File: src/rtl/uart_pkg.sv
// Shared types and constants for the UART datapath.
package uart_pkg;

    localparam int unsigned CLKS_PER_BIT_115200 = 280;
    localparam int unsigned UART_DATA_W         = 8;

    typedef enum logic [2:0] {
        RX_IDLE  = 3'd0,
        RX_START = 3'd1,
        RX_DATA  = 3'd2,
        RX_STOP  = 3'd3,
        RX_BREAK = 3'd4
    } rx_state_e;

endpackage : uart_pkg

File: src/rtl/sync_2ff.sv
// Generic 1-bit two-flop synchronizer for asynchronous inputs.
module sync_2ff #(
    parameter bit RstVal = 1'b1
) (
    input  logic i_clk,
    input  logic i_rst_n,
    input  logic i_d,
    output logic o_q
);

    logic r_meta;
    logic r_sync;

    // Two-stage capture; both stages come out of reset at RstVal.
    always_ff @(posedge i_clk or negedge i_rst_n) begin
        if (!i_rst_n) begin
            r_meta <= RstVal;
            r_sync <= RstVal;
        end else begin
            r_meta <= i_d;
            r_sync <= r_meta;
        end
    end

    assign o_q = r_sync;

endmodule : sync_2ff

File: src/rtl/uart_rx.sv
// 8N1 UART receiver with a one-byte valid/ready holding register.
module uart_rx
    import uart_pkg::*;
#(
    parameter int unsigned ClksPerBit = CLKS_PER_BIT_115200
) (
    input  logic                   clk_i,
    input  logic                   rst_ni,
    input  logic                   rx_i,
    output logic [UART_DATA_W-1:0] data_o,
    output logic                   valid_o,
    input  logic                   ready_i,
    output logic                   frame_err_o,
    output logic                   overrun_o
);

    localparam int unsigned CntW = $clog2(ClksPerBit);
    // Thresholds are one less than the interval because a state entered
    // with a cleared counter sees count 0 on its first decision edge.
    localparam logic [CntW-1:0] HalfM1 = CntW'(ClksPerBit / 2 - 1);
    localparam logic [CntW-1:0] FullM1 = CntW'(ClksPerBit - 1);
    localparam logic [2:0]      LastBit = 3'(UART_DATA_W - 1);

    logic                   w_rx_s;
    logic                   r_rx_q;

    rx_state_e              r_state;
    rx_state_e              w_state_nxt;
    logic [CntW-1:0]        r_cnt;
    logic [CntW-1:0]        w_cnt_nxt;
    logic [2:0]             r_bit_idx;
    logic [2:0]             w_bit_idx_nxt;
    logic [UART_DATA_W-1:0] r_shift;
    logic [UART_DATA_W-1:0] w_shift_nxt;
    logic                   w_deliver;
    logic                   w_ferr;
    logic                   r_deliver;
    logic                   r_ferr;

    logic [UART_DATA_W-1:0] r_data;
    logic                   r_valid;
    logic                   r_frame_err;
    logic                   r_overrun;

    sync_2ff #(
        .RstVal (1'b1)
    ) u_sync_rx (
        .i_clk   (clk_i),
        .i_rst_n (rst_ni),
        .i_d     (rx_i),
        .o_q     (w_rx_s)
    );

    // Delayed copy of the synchronized line for falling-edge detection.
    always_ff @(posedge clk_i or negedge rst_ni) begin
        if (!rst_ni) begin
            r_rx_q <= 1'b1;
        end else begin
            r_rx_q <= w_rx_s;
        end
    end

    // Frame FSM state, bit timing and shift register; strobes registered once.
    always_ff @(posedge clk_i or negedge rst_ni) begin
        if (!rst_ni) begin
            r_state   <= RX_IDLE;
            r_cnt     <= '0;
            r_bit_idx <= '0;
            r_shift   <= '0;
            r_deliver <= 1'b0;
            r_ferr    <= 1'b0;
        end else begin
            r_state   <= w_state_nxt;
            r_cnt     <= w_cnt_nxt;
            r_bit_idx <= w_bit_idx_nxt;
            r_shift   <= w_shift_nxt;
            r_deliver <= w_deliver;
            r_ferr    <= w_ferr;
        end
    end

    // Next-state logic: mid-bit sampling of start, data and stop bits.
    always_comb begin
        w_state_nxt   = r_state;
        w_cnt_nxt     = r_cnt + CntW'(1);
        w_bit_idx_nxt = r_bit_idx;
        w_shift_nxt   = r_shift;
        w_deliver     = 1'b0;
        w_ferr        = 1'b0;
        unique case (r_state)
            RX_IDLE: begin
                w_cnt_nxt = '0;
                if (r_rx_q && !w_rx_s) begin
                    w_state_nxt = RX_START;
                end
            end
            RX_START: begin
                if (r_cnt == HalfM1) begin
                    w_cnt_nxt = '0;
                    if (w_rx_s) begin
                        w_state_nxt = RX_IDLE;
                    end else begin
                        w_state_nxt   = RX_DATA;
                        w_bit_idx_nxt = '0;
                    end
                end
            end
            RX_DATA: begin
                if (r_cnt == FullM1) begin
                    w_cnt_nxt              = '0;
                    w_shift_nxt[r_bit_idx] = w_rx_s;
                    if (r_bit_idx == LastBit) begin
                        w_state_nxt = RX_STOP;
                    end else begin
                        w_bit_idx_nxt = r_bit_idx + 3'd1;
                    end
                end
            end
            RX_STOP: begin
                if (r_cnt == FullM1) begin
                    w_cnt_nxt = '0;
                    if (w_rx_s) begin
                        w_deliver   = 1'b1;
                        w_state_nxt = RX_IDLE;
                    end else begin
                        w_ferr      = 1'b1;
                        w_state_nxt = RX_BREAK;
                    end
                end
            end
            RX_BREAK: begin
                w_cnt_nxt = '0;
                if (w_rx_s) begin
                    w_state_nxt = RX_IDLE;
                end
            end
            default: begin
                w_cnt_nxt   = '0;
                w_state_nxt = RX_IDLE;
            end
        endcase
    end

    // Holding register: load on delivery, drop and flag when still occupied.
    always_ff @(posedge clk_i or negedge rst_ni) begin
        if (!rst_ni) begin
            r_data      <= '0;
            r_valid     <= 1'b0;
            r_frame_err <= 1'b0;
            r_overrun   <= 1'b0;
        end else begin
            r_frame_err <= r_ferr;
            r_overrun   <= 1'b0;
            if (r_deliver) begin
                if (!r_valid || ready_i) begin
                    r_data  <= r_shift;
                    r_valid <= 1'b1;
                end else begin
                    r_overrun <= 1'b1;
                end
            end else if (r_valid && ready_i) begin
                r_valid <= 1'b0;
            end
        end
    end

    assign data_o      = r_data;
    assign valid_o     = r_valid;
    assign frame_err_o = r_frame_err;
    assign overrun_o   = r_overrun;

endmodule : uart_rx

File: config.mk
export PLATFORM = ihp-sg13g2
export DESIGN_NAME = uart_rx
export DESIGN_NICKNAME = d
export VERILOG_FILES = /design/src/rtl/uart_pkg.sv /design/src/rtl/sync_2ff.sv /design/src/rtl/uart_rx.sv
export SDC_FILE = /design/constraint.sdc
export NUM_CORES = 1
export LEC_CHECK = 0
export BUFFER_PORTS_ARGS = -buffer_cell sg13g2_buf_4
export CELL_PAD_IN_SITES_DETAIL_PLACEMENT = 1
export CELL_PAD_IN_SITES_GLOBAL_PLACEMENT = 1
export CORE_ASPECT_RATIO = 1.1
export CORE_MARGIN = 20
export CORE_UTILIZATION = 35
export DETAILED_ROUTE_END_ITERATION = 8
export GPL_ROUTABILITY_DRIVEN = 0
export PLACE_DENSITY_LB_ADDON = 0.1
export SLEW_MARGIN = 30
export SYNTH_ARGS = -nofsm -noshare
export SYNTH_HDL_FRONTEND = slang
export SYNTH_SLANG_ARGS = --single-unit
File: constraint.sdc
create_clock -name clk_i -period 3.2 [get_ports clk_i]
set_input_delay 0.64 -clock clk_i [delete_from_list [all_inputs] [get_ports clk_i]]
set_output_delay 0.64 -clock clk_i [all_outputs]
set_load 0.1 [all_outputs]
Word-level counts from Yosys, hierarchy flattened
Cells that the tools add are included.
{"block": "word_totals", "regBits": 39, "input_bits": 4, "out_inout_bits": 11, "elab_cells": 79}
{"block": "classes", "addsub": 2, "n_lt_le_gt_ge": 2, "eq_ne": 16, "muxes": 31, "reduce_logical": 15}
{"op": "$mux 3", "count": 11}
{"op": "$mux 9", "count": 2}
{"op": "$pmux 9 s2", "count": 1}
{"op": "$pmux 3 s5", "count": 1}
{"op": "$ne 2x2->1 const B", "count": 7}
{"op": "$mux 1", "count": 12}
{"op": "$add 9x1->9 const B", "count": 1}
{"op": "$eq 9x8->1 const B", "count": 1}
{"op": "$eq 9x9->1 const B", "count": 1}
{"op": "$bwmux 8", "count": 1}
{"op": "$eq 3x2->1 const B", "count": 2}
{"op": "$eq 3x3->1 const B", "count": 2}
{"op": "$pmux 3 s2", "count": 1}
{"op": "$reduce_and 2->1", "count": 3}
{"op": "$reduce_and 6->1", "count": 1}
{"op": "$reduce_and 5->1", "count": 1}
{"op": "$lt 3x4->1 const B", "count": 1}
{"op": "$ne 2x1->1 const B", "count": 2}
{"op": "$reduce_bool 2->1", "count": 2}
{"op": "$add 3x1->3 const B", "count": 1}
{"op": "$demux 1 s3", "count": 1}
{"op": "$eq 3x1->1 const B", "count": 1}
{"op": "$ge 3x1->1 const B", "count": 1}
{"op": "$logic_and 1x1->1", "count": 3}
{"op": "5 further kinds", "count": 6}

Logic depth before layout (Yosys ltp)
Gate-level depths: netlist (run 1).
{"block": "depth", "word_depth": 5, "ltp_mapped": 5, "ltp_nobuf": 5}

Modules after synthesis
Synthesis (run 1) repeated with hierarchy kept, for this count alone.
{"block": "hier_totals", "cells_unflattened": 157, "area_unflattened_um2": 3162.5}
{"mod": "uart_rx", "n_inst": 1, "cells_per_inst": 153, "area_per_inst_um2": 3050.0, "seq_area_each_um2": 1812.6}
{"mod": "sync_2ff", "n_inst": 1, "cells_per_inst": 4, "area_per_inst_um2": 112.5, "seq_area_each_um2": 98.0}

Least setup slack after synthesis (run 1)
No wires, ideal clock.
{"block": "synth_timing", "kind": "input -> register", "from": "input ready_i", "to": "register r_data[0] (netlist: data_o[0])", "setup_ps": 124, "arrival_ps": 1127, "required_ps": 3076, "path_slack_ps": 1949, "stages": 3, "path_buffers": 0, "path_cell_list": "nand2b_1 nand2_1 mux2_1"}
{"block": "synth_between", "elab_chain_cells": 2}
{"item": "start, declared", "line": "uart_rx.sv:12", "text": "input logic ready_i,"}
{"item": "$logic_or 1x1->1", "line": "uart_rx.sv:155", "text": "if (!r_valid || ready_i) begin"}
{"item": "$reduce_and 2->1 (no source line)"}
{"item": "end signal, assigned", "line": "uart_rx.sv:156", "text": "r_data <= r_shift;"}
{"item": "end, declared", "line": "uart_rx.sv:40", "text": "logic [UART_DATA_W-1:0] r_data;"}
No other way between the ends.
A chain may end at the register's enable or synchronous reset.

Final worst setup path (run 1)
{"block": "layout_timing", "from": "register r_cnt[0]", "to": "register r_shift[1]"}
{"block": "layout_between", "elab_chain_cells": 2}
{"item": "start, declared", "line": "uart_rx.sv:29", "text": "logic [CntW-1:0] r_cnt;"}
{"item": "start signal, assigned", "line": "uart_rx.sv:74", "text": "r_cnt <= w_cnt_nxt;"}
{"item": "$eq 9x9->1", "line": "uart_rx.sv:109", "text": "if (r_cnt == FullM1) begin"}
{"item": "$reduce_and 2->1 (no source line)"}
{"item": "end signal, assigned", "line": "uart_rx.sv:76", "text": "r_shift <= w_shift_nxt;"}
{"item": "end, declared", "line": "uart_rx.sv:33", "text": "logic [UART_DATA_W-1:0] r_shift;"}
No other way between the ends.

==> summary.md, run 1 <==
| Metric | Value |
|---|---|
| RSZ-0062 raised after global routing | false |
| Static Leak | about 310 nW |
| Setup crit end kind | flop |
| Initial detailed-routing violation count | 69 |
| Clk root buf | buf_4 |
| Util after Layout | between 40% and 50% |
| Synth Net Count | approximately 150 |
| R2r endpoint | r_shift[1] |
| GR Layer Usage Metal4 | 0% |
| Max Clk Rate | 0.716 GHz |
| Max_slew headroom | between 80% and 90% |
| Placed Area | 3310 um2 |
| I/O Buffers | 14 |
| Mapped Cells | 148 |
| First-pass GRT wire length | 8.12 mm |
| Initial Util | between 30% and 40% |
| Setup TNS | 0 ns |
| DR vias | 1145 |
| Pin count of the biggest net entering global routing | 9 |
| Area growth syn-to-layout | 12.2% |
| Chip Height | around 140 um |
| Metal3 GRT Util | under 10% |
| Final Skew | 0.00550 ns |
| Clk buf depth | 2 |
| Post-CTS Resized | 0 |
| Number of setup violations in the final report | 0 |
| Rows | 25 |
| Final Cycle Share | a little over two fifths |
| Fin crit period | around 1.4 ns |
| GRT Overall Usage | ~4.3% |
| Pins over their fanout limit | 0 |
| Clock insertion delay at the later pin of the skew report | 0.23 ns |
| Share of cells above drive strength 1 | around 16% |
| Final instance area | approximately 3400 um2 |
| Busiest layer in global routing | Metal2 |
| Power per cell area | between 300 and 400 nW/um2 |
| Synthesis-stage register bit count | 39 |
| # Max-Cap Violations | 0 |
| Peak VDD IR | ~1500 uV |
| Vias in the first global route | ~1200 |
| Crit path capture | r_shift[1] |
| Antenna diodes | 0 |
| CTS tree | done |
| Critical path class | reg2reg |
| Top Ports | 15 |
| Arr. time, crit path | approximately 1.5 ns |
| Origin of the critical flop-to-flop path | r_cnt[0] |
| Post-Route WL | between 5 and 6 mm |
| Worst setup path start | r_cnt[0] |
| Final hold vios | 0 |
| Worst-Margin Slew | around 0.29 ns |
| Drt drc | 0 |
| Layout Nets | between 150 and 200 |
| Slew Limit Fails | 0 |
| Worst-path clk slew | 0.04 ns |
| Die area | around 18000 um2 |
| Metal2 usage | around 11% |
| Count of different cell masters after synthesis | 27 |
| Hpwl dp | 3.86 mm |
| Clk sinks | 39 |
| Warnings from Yosys | 1 |
| Vias per inst | 6.47 |
| Die W | approximately 130 um |
| Initial antenna violation count | 0 |
| Fillers | between 500 and 600 |
| H-tree depth | 3 |
| Overflow after GRT | 0 |
| Worst reg-to-reg setup slack | between 1.5 and 2 ns |
| Req. time, crit path | about 3.3 ns |
| R2R cell count | 5 |
| Startpoint types | flop |
| Syn Area/Cell | slightly above 20 um2 |
| Status | finished, final reports clean |
| Core Region | roughly 8400 um2 |
| Tapcells | 0 |
| Total CTS buffers | 9 |
| Synth Cell Area | 3070 um2 |
| CP max FO | 7 |
| Post-DRT Antenna Nets | 0 |
| Worst Hold Class | reg2reg |
| Postcts setup bufs | 0 |
| CTS Hold Buffers Added | 0 |
| Pre-antenna DRT Iters | 4 |
| Sequential share of the synthesized area | between 60% and 70% |
| DR WL/cell | ~29 um |
-- cell type report --
type	count	area, um2	area share [%]
Multi-Input combinational cell	100	1110	32.1
Clock buffer	9	131	3.79
Sequential cell	39	1910	55.5
Clock inverter	1	5.44	0.158
Timing Repair Buffer	21	254	7.37
Inverter	7	38.1	1.11
-- flip-flops by register name, summed over array words and instances (netlist names) --
| signal | count |
|---|---|
| data_o | 8 |
| frame_err_o | 1 |
| overrun_o | 1 |
| r_bit_idx | 3 |
| r_cnt | 9 |
| r_deliver | 1 |
| r_ferr | 1 |
| r_rx_q | 1 |
| r_shift | 8 |
| r_state | 3 |
| u_sync_rx.o_q | 1 |
| u_sync_rx.r_meta | 1 |
| valid_o | 1 |
-- metal layers --
metal   wire length [um]  vias up  part of all wire [%]
Metal4                37        0                  0.73
Metal2              2920      539                    58
Metal3              2110        5                    42
Metal1                 -      601                     -
Metal5                 0        -                     0
-- per-stage QoR --
| step | power, mW | worst slack (ns) | hold slack [ns] | cells |
|---|---|---|---|---|
| after floorplan | 0.858 | 1.95 | 0.184 | 148 |
| after global placement | 0.895 | 1.82 | 0.184 | 167 |
| after detailed placement | 0.900 | 1.80 | 0.186 | 167 |
| after CTS | 1.11 | 1.79 | 0.198 | 177 |
| after global routing | 1.15 | 1.72 | 0.201 | 177 |
| final | 1.10 | 1.80 | 0.196 | 177 |
-- how the worst min path moves through the flow --
| stage | start | to | slack [ns] | depth (start not counted) |
|---|---|---|---|---|
| 6_report | u_sync_rx.r_meta | u_sync_rx.o_q | 0.20 | 0 |
| 5_1_grt | u_sync_rx.r_meta | u_sync_rx.o_q | 0.20 | 0 |
| 4_1_cts | u_sync_rx.r_meta | u_sync_rx.o_q | 0.20 | 0 |
| 3_5_place_dp | u_sync_rx.r_meta | u_sync_rx.o_q | 0.19 | 0 |
| 3_3_place_gp | u_sync_rx.r_meta | u_sync_rx.o_q | 0.18 | 0 |
| 2_1_floorplan | r_ferr | frame_err_o | 0.18 | 0 |
-- report_power, final --
| part | internal (mW) | switching (mW) |
|---|---|---|
| sequential | 0.730 | 0.0512 |
| clock | 0.104 | 0.107 |
| combinational | 0.0541 | 0.0575 |
| total | 0.888 | 0.216 |
-- worst max-delay path, cell delays in order, from the launching register on --
cell      delay, ns
dfrbpq_1       0.26
and4_2         0.25
and3_2         0.20
nand3_1        0.21
nor3_1         0.16
mux2_1         0.20
-- cell usage in the layout, fill, tap and decap left out --
cell type  instances
dfrbpq_1          39
buf_4             23
mux2_1            16
nor2_1            14
nand2_1           12
inv_1              8
nand3_1            8
a21oi_1            7
buf_1              7
and2_1             6
o21ai_1            5
nand4_1            4
xor2_1             4
nor3_1             4
xnor2_1            3
nand2b_1           3
nor2b_2            2
a22oi_1            2
nand3b_1           1
nor2b_1            1
nor4_2             1
and4_2             1
or2_1              1
and4_1             1
and3_2             1
nor4_1             1
nor3_2             1
a21o_1             1
-- kinds of logic after synthesis --
kind of cell / after synthesis / share of synthesized area, %
muxes: 16 / 9.46
DFF: 39 / 62.2
AOI/OAI and AO/OA: 15 / 4.67
buffers and inverters: 9 / 1.71
xor gates and xnor gates: 7 / 3.31
and+or+nand+nor: 62 / 18.6
-- cells in the mapped netlist --
cell type,count,area share (%)
and2_1,6,1.8
nand3_1,8,2.4
a21o_1,1,0.41
a22oi_1,2,0.71
and4_1,1,0.47
nand2b_1,3,0.89
a21oi_1,7,2.1
nor2b_1,1,0.30
nand2_1,12,2.8
mux2_1,16,9.5
nand4_1,4,1.4
and3_2,1,0.41
nor2b_2,2,0.83
and4_2,1,0.53
inv_1,7,1.2
nor2_1,14,3.3
dfrbpq_1,39,62
xor2_1,4,1.9
nor3_2,1,0.53
nor3_1,4,1.2
o21ai_1,5,1.5
buf_1,2,0.47
or2_1,1,0.30
xnor2_1,3,1.4
nor4_2,1,0.71
nor4_1,1,0.35
nand3b_1,1,0.41
Note: power is estimated with default switching activity, not from simulation.
==> run 2: changes to the inputs <==
==> constraint.sdc (replaced) <==
create_clock -name clk_i -period 1.19 [get_ports clk_i]
set_input_delay 0.238 -clock clk_i [delete_from_list [all_inputs] [get_ports clk_i]]
set_output_delay 0.238 -clock clk_i [all_outputs]
set_load 0.1 [all_outputs]
==> run 2 against run 1 <==
Register-to-register slack worse by 1.8 ns. Via count is 8.7% higher. Cell area is 6.0% higher. Non-clock buffer count is 23 higher. Cell count is 13% higher. Critical path depth is 2 higher. Critical path type unchanged. Critical endpoint is now r_state[2].
==> summary.md, run 2 (same netlist as run 1, synthesis figures left out) <==
| Metric | Value |
|---|---|
| Fillers | 570 |
| Max Clk Rate | 0.870 GHz |
| CTS tree | done |
| Initial detailed-routing violation count | 60 |
| Most frequent cells in the layout | 35 x dfrbpq_1, 26 x buf_1, 24 x buf_4 |
| Total CTS buffers | 9 |
| Slowest stage delay, CP | approximately 0.20 ns |
| Hpwl dp | 4.23 mm |
| Die W | 129 um |
| Worst-path clk slew | 0.04 ns |
| Max FFs per register | 9 |
| Rows | 25 |
| Die area | between 15000 and 20000 um2 |
| Critical path class | reg2reg |
| # Max-Cap Violations | 0 |
| Clk buf depth | 2 |
| Critical path, cell by cell | buf_1 > nand3_1 > nor4_1 > nand4_1 > buf_2 > buf_1 > a21oi_1 |
| Hold slack | roughly 0.13 ns |
| Setup crit end kind | flop |
| Slowest stage cell on the critical path | dfrbpq_1 |
| Share of cells above drive strength 1 | between 20% and 30% |
| Most used cell, CP | buf_1 |
| Arr. time, crit path | about 1.3 ns |
| Post-Route WL | around 5.4 mm |
| DR WL/cell | 27.1 um |
| Metal2 WL | roughly 3.2 mm |
| Fin crit period | about 1.1 ns |
| Pins over their fanout limit | 0 |
| Max_slew headroom | slightly below 90% |
| Metal3 wire len | ~2.1 mm |
| Power per cell area | 838 nW/um2 |
| I/O Buffers | 14 |
| Util after Layout | a little over two fifths |
| Number of setup violations in the final report | 0 |
| Clk root buf | buf_4 |
| Req. time, crit path | between 1 and 1.5 ns |
| Pre-antenna DRT Iters | 4 |
| Layout Nets | a little over 200 |
| H-tree depth | 3 |
| Initial Util | between 30% and 40% |
| Core Region | approximately 8400 um2 |
| Antenna diodes | 0 |
| Commonest non-fill, non-tap cell in the layout | dfrbpq_1 |
| Top Family by Delay on Critical Path | simple AND/OR/NAND/NOR gates |
| CP max FO | 4 |
| Top Ports | 15 |
| Post-DRT Antenna Nets | 0 |
| Setup TNS | 0 ns |
| Vias per inst | between 6 and 7 |
| Clock insertion delay at the later pin of the skew report | ~0.23 ns |
| Worst-Margin Slew | 0.323 ns |
| Vias in the first global route | 1311 |
| Worst Hold Class | in2reg |
| Final Skew | 0.00360 ns |
| Pin count of the biggest net entering global routing | 9 |
| Final Cycle Share | 96.5% |
| Tapcells | 0 |
| First-pass GRT wire length | ~8.6 mm |
| Clk sinks | 39 |
| Drt drc | 0 |
| Reg with most FFs | r_cnt |
| Metal4 wire length | about 60 um |
| Slew Limit Fails | 0 |
| Startpoint types | flop |
| Area growth syn-to-layout | 19.0% |
| Initial antenna violation count | 0 |
| Final hold vios | 0 |
| Static Leak | between 200 and 300 nW |
| Chip Height | approximately 140 um |
| DR vias | between 1000 and 1500 |
| WP buf/inv | 3 |
| Peak VDD IR | 5680 uV |
| RSZ-0062 raised after global routing | true |
| Status | finished, final reports clean |
| Max layer used | Metal4 |
| GRT Overall Usage | between 4 and 5% |
| Overflow after GRT | 0 |
-- run 2: routing by layer --
layer	track usage [%]	up-vias
Metal5	0	-
Metal4	0	0
Metal3	6.19	16
Metal2	12.4	579
Metal1	-	650
-- run 2: worst paths after layout --
| kind | startpoint | endpoint | slack, ns | cells after the start |
|---|---|---|---|---|
| min in group asynchronous | rst_ni | r_cnt[2] | 0.23 | 1 |
| max | r_cnt[2] | r_state[2] | 0.04 | 7 |
| min reg2reg | u_sync_rx.r_meta | u_sync_rx.o_q | 0.20 | 0 |
| max in group asynchronous | rst_ni | overrun_o | 0.67 | 2 |
| max reg2reg | r_cnt[2] | r_state[2] | 0.04 | 7 |
| min | rx_i | u_sync_rx.r_meta | 0.13 | 2 |
-- run 2: cell type report --
| type | instances | area [um2] | share of cell area, % |
|---|---|---|---|
| clock buffers | 9 | 131 | 3.58 |
| clock inverters | 1 | 5.44 | 0.149 |
| inverters | 7 | 38.1 | 1.04 |
| multi-input cells | 100 | 1130 | 30.8 |
| flip-flops and latches | 39 | 1920 | 52.5 |
| repair buffers | 44 | 434 | 11.9 |
-- run 2: worst reg2reg max path: cells and delay by family, from the launching register on --
kind,cells,stage delay [ns]
AOI/OAI and AO/OA,1,0.06
buffers and inverters,3,0.32
DFF,1,0.20
and+or+nand+nor,3,0.44
-- run 2: repair_timing --
item,in CTS,in global routing
endpoints found under the setup margin,3,17
pin swaps,1,11
hold buffers,0,0
gates resized for setup,0,9
endpoints found under the hold margin,0,0
setup buffers,1,5
-- run 2: per-stage QoR --
stage	cell area, um2	setup WS, ns	total power, mW	instances
6_report	3650	0.0412	3.06	200
5_1_grt	3650	-0.00191	3.20	200
4_1_cts	3580	-0.00187	3.06	195
3_5_place_dp	3430	-0.0142	2.48	184
3_3_place_gp	3430	0.0617	2.46	184
2_1_floorplan	3070	0.0110	2.31	148
-- run 2: report_power, final --
| group | internal, mW | switching, mW |
|---|---|---|
| clock | 0.279 | 0.285 |
| sequential | 1.97 | 0.0843 |
| combinational | 0.198 | 0.244 |
==> run 3: changes to the inputs <==
--- a/config.mk
+++ b/config.mk
@@ -5,11 +5,11 @@
 export SDC_FILE = /design/constraint.sdc
 export NUM_CORES = 1
 export LEC_CHECK = 0
+export ABC_AREA = 1
 export BUFFER_PORTS_ARGS = -buffer_cell sg13g2_buf_4
 export CELL_PAD_IN_SITES_DETAIL_PLACEMENT = 1
 export CELL_PAD_IN_SITES_GLOBAL_PLACEMENT = 1
 export CORE_ASPECT_RATIO = 1.1
-export CORE_MARGIN = 20
 export CORE_UTILIZATION = 35
 export DETAILED_ROUTE_END_ITERATION = 8
 export GPL_ROUTABILITY_DRIVEN = 0
==> run 3 against run 2 <==
Via count grew 6.3%. Register-to-register slack gained 0.08 ns. Clock skew grew 0.0024 ns. Clock power shrank 2%. Global-route usage grew 0.16 points. Setup slack gained 0.075 ns. Largest power group unchanged. Sequential cell count is the same. Critical endpoint is now r_bit_idx[2].
==> summary.md, run 3 <==
| Metric | Value |
|---|---|
| Drt drc | 0 |
| Most frequent cells in the layout | 37 x dfrbpq_1, 24 x nor2_1, 23 x buf_4 |
| Setup crit end kind | flop |
| Chip Height | around 140 um |
| Critical path class | reg2reg |
| Combinational Power Share | 15.0% |
| Arr. time, crit path | roughly 1.2 ns |
| Clk sinks | 39 |
| Top Family by Delay on Critical Path | simple AND/OR/NAND/NOR gates |
| Power, Total | 2.99 mW |
| Initial Util | ~36% |
| Fin crit period | 1.07 ns |
| Mapped Cells | ~190 |
| Synth Cell Area | approximately 3200 um2 |
| First-pass GRT wire length | approximately 8.6 mm |
| Initial detailed-routing violation count | 38 |
| Number of setup violations in the final report | 0 |
| Slowest stage delay, CP | 0.23 ns |
| Total CTS buffers | 9 |
| Rows | 26 |
| Synth area leaders | dfrbpq_1 59%, nand2_1 5.4%, nor2_1 5.4%, mux2_1 4.5%, nor3_1 4.2% |
| Status | finished, final reports clean |
| Pin count of the biggest net entering global routing | 9 |
| Yosys top cell by area | dfrbpq_1 |
| Most frequent cells after synthesis | 39 x dfrbpq_1, 24 x nand2_1, 24 x nor2_1 |
| Pre-antenna DRT Iters | 4 |
| Share of cells above drive strength 1 | approximately a fifth |
| Max_slew headroom | 90.5% |
| Die W | 127 um |
| GRT Overall Usage | roughly 4.7% |
| Leading register cell type out of synthesis | dfrbpq_1 |
| Fillers | approximately 630 |
| Warnings from Yosys | 1 |
| Worst-path clk slew | roughly 0.040 ns |
| Peak VDD IR | just over 10000 uV |
| Worst Hold Class | in2reg |
| Synth Net Count | 191 |
| Pint | 2.35 mW |
| Slew Limit Fails | 0 |
| Clk root buf | buf_4 |
| Die area | roughly 17000 um2 |
| Initial antenna violation count | 0 |
| Final Cycle Share | 90.2% |
| Sequential share of the synthesized area | between 50% and 60% |
| Clk buf depth | 2 |
| CP max FO | 6 |
| Util after Layout | about two fifths |
| Final hold vios | 0 |
| Setup TNS | 0 ns |
| Vias in the first global route | 1400 |
| DR vias | between 1000 and 1500 |
| Hpwl dp | approximately 4.1 mm |
| Critical path, cell by cell | inv_2 > nand2_2 > nor2_2 > a21oi_1 > a21oi_2 > nand2_1 > nand2_1 > nand2_1 |
| WP buf/inv | 1 |
| Most common cell in the synthesized netlist | dfrbpq_1 |
| Static Leak | roughly 320 nW |
| Most used cell, CP | nand2_1 |
| CTS tree | done |
| Core Region | 8960 um2 |
| DR WL/cell | around 23 um |
| Power per cell area | roughly 800 nW/um2 |
| Sw Pwr | between 0.6 and 0.7 mW |
| Layout Nets | about 240 |
| Overflow after GRT | 0 |
| Switching power share of the total | 21.3% |
| Count of different cell masters after synthesis | 24 |
| Commonest non-fill, non-tap cell in the layout | dfrbpq_1 |
| Vias per inst | between 5 and 6 |
| Req. time, crit path | 1.30 ns |
| Top-area cell type share of the netlist area | slightly below 60% |
| Top Ports | 15 |
| Synthesis-stage register bit count | 39 |
| CTS Hold Buffers Added | 0 |
| Area growth syn-to-layout | 15.3% |
| Max FFs per register | 9 |
| Post-DRT Antenna Nets | 0 |
| Slowest stage cell on the critical path | dfrbpq_1 |
| Tapcells | 0 |
| Worst-Margin Slew | approximately 0.24 ns |
| H-tree depth | 3 |
| Pins over their fanout limit | 0 |
| Syn Area/Cell | approximately 17 um2 |
| I/O Buffers | 14 |
| # Max-Cap Violations | 0 |
| Clock network fraction of total power | approximately a fifth |
| Antenna diodes | 0 |
| Final Skew | about 0.0060 ns |
| Flop pwr share | about two thirds |
| Max Clk Rate | 0.931 GHz |
| Startpoint types | flop |
| Clock insertion delay at the later pin of the skew report | 0.22 ns |
| Reg with most FFs | r_cnt |
| Post-Route WL | 5.33 mm |
## run 3: cell count changes after synthesis, moves of 5 or more
| cell | change |
|---|---|
| nand2_2 | +8 |
| inv_1 | +13 |
| nand2_1 | +12 |
| mux2_1 | -8 |
| a21oi_1 | +5 |
| nor2_1 | +10 |
| nor3_1 | +11 |
## run 3: cell families (layout without fill, tap and decap cells)
group                     Yosys count  count (layout)  share of synthesized area (%)
xor gates and xnor gates            2               2                          0.897
muxes                               8               8                           4.49
DFF                                39              39                           59.1
AOI/OAI and AO/OA                  16              16                           4.77
and+or+nand+nor                    99              99                           26.8
buffers and inverters              23              66                           4.04
## run 3: cell type report
class,instances,area (um2),share of cell area (%)
Clock buffer,9,131,3.50
Inverter,23,131,3.50
Sequential cell,39,1910,51.3
Clock inverter,1,5.44,0.146
Multi-Input combinational cell,125,1200,32.3
Timing Repair Buffer,33,343,9.20
## run 3: what timing repair did
item                       CTS  global route
setup buffers                0             8
setup endpoints to repair    0             5
resized for setup            0             5
## run 3: worst paths after layout
path / startpoint / endpoint / slack, ns / depth (start not counted)
max in group asynchronous: rst_ni / r_bit_idx[1] / 0.67 / 2
max reg2reg: r_state[2] / r_bit_idx[2] / 0.12 / 8
min: rx_i / u_sync_rx.r_meta / 0.13 / 2
max: r_state[2] / r_bit_idx[2] / 0.12 / 8
min reg2reg: u_sync_rx.r_meta / u_sync_rx.o_q / 0.20 / 0
min in group asynchronous: rst_ni / r_cnt[2] / 0.23 / 1
## run 3: metrics by stage
stage | hold WS [ns] | instances | instance area, um2 | setup slack [ns]
2_1_floorplan | 0.184 | 187 | 3240 | 0.0886
3_3_place_gp | 0.184 | 212 | 3520 | 0.0644
3_5_place_dp | 0.186 | 212 | 3520 | 0.0263
4_1_cts | 0.120 | 222 | 3650 | 0.00372
5_1_grt | 0.116 | 230 | 3730 | -0.00596
6_report | 0.130 | 230 | 3730 | 0.116
## run 3: power groups by stage
| stage | sequential (mW) | combinational [mW] | clock, mW |
|---|---|---|---|
| CTS | 1.98 | 0.422 | 0.579 |
| detailed placement | 2.00 | 0.419 | 0 |
| global placement | 2.00 | 0.414 | 0 |
| finish | 1.98 | 0.447 | 0.556 |
| floorplan | 1.99 | 0.298 | 0 |
| global route | 1.99 | 0.508 | 0.639 |
## run 3: metal layers
layer / vias to the layer above / global-route usage [%] / routed length, um
Metal3: 14 / 7.03 / 2230
Metal2: 581 / 12.2 / 3020
Metal4: 0 / 0.113 / 82
Metal1: 729 / - / -
Metal5: - / 0 / 0
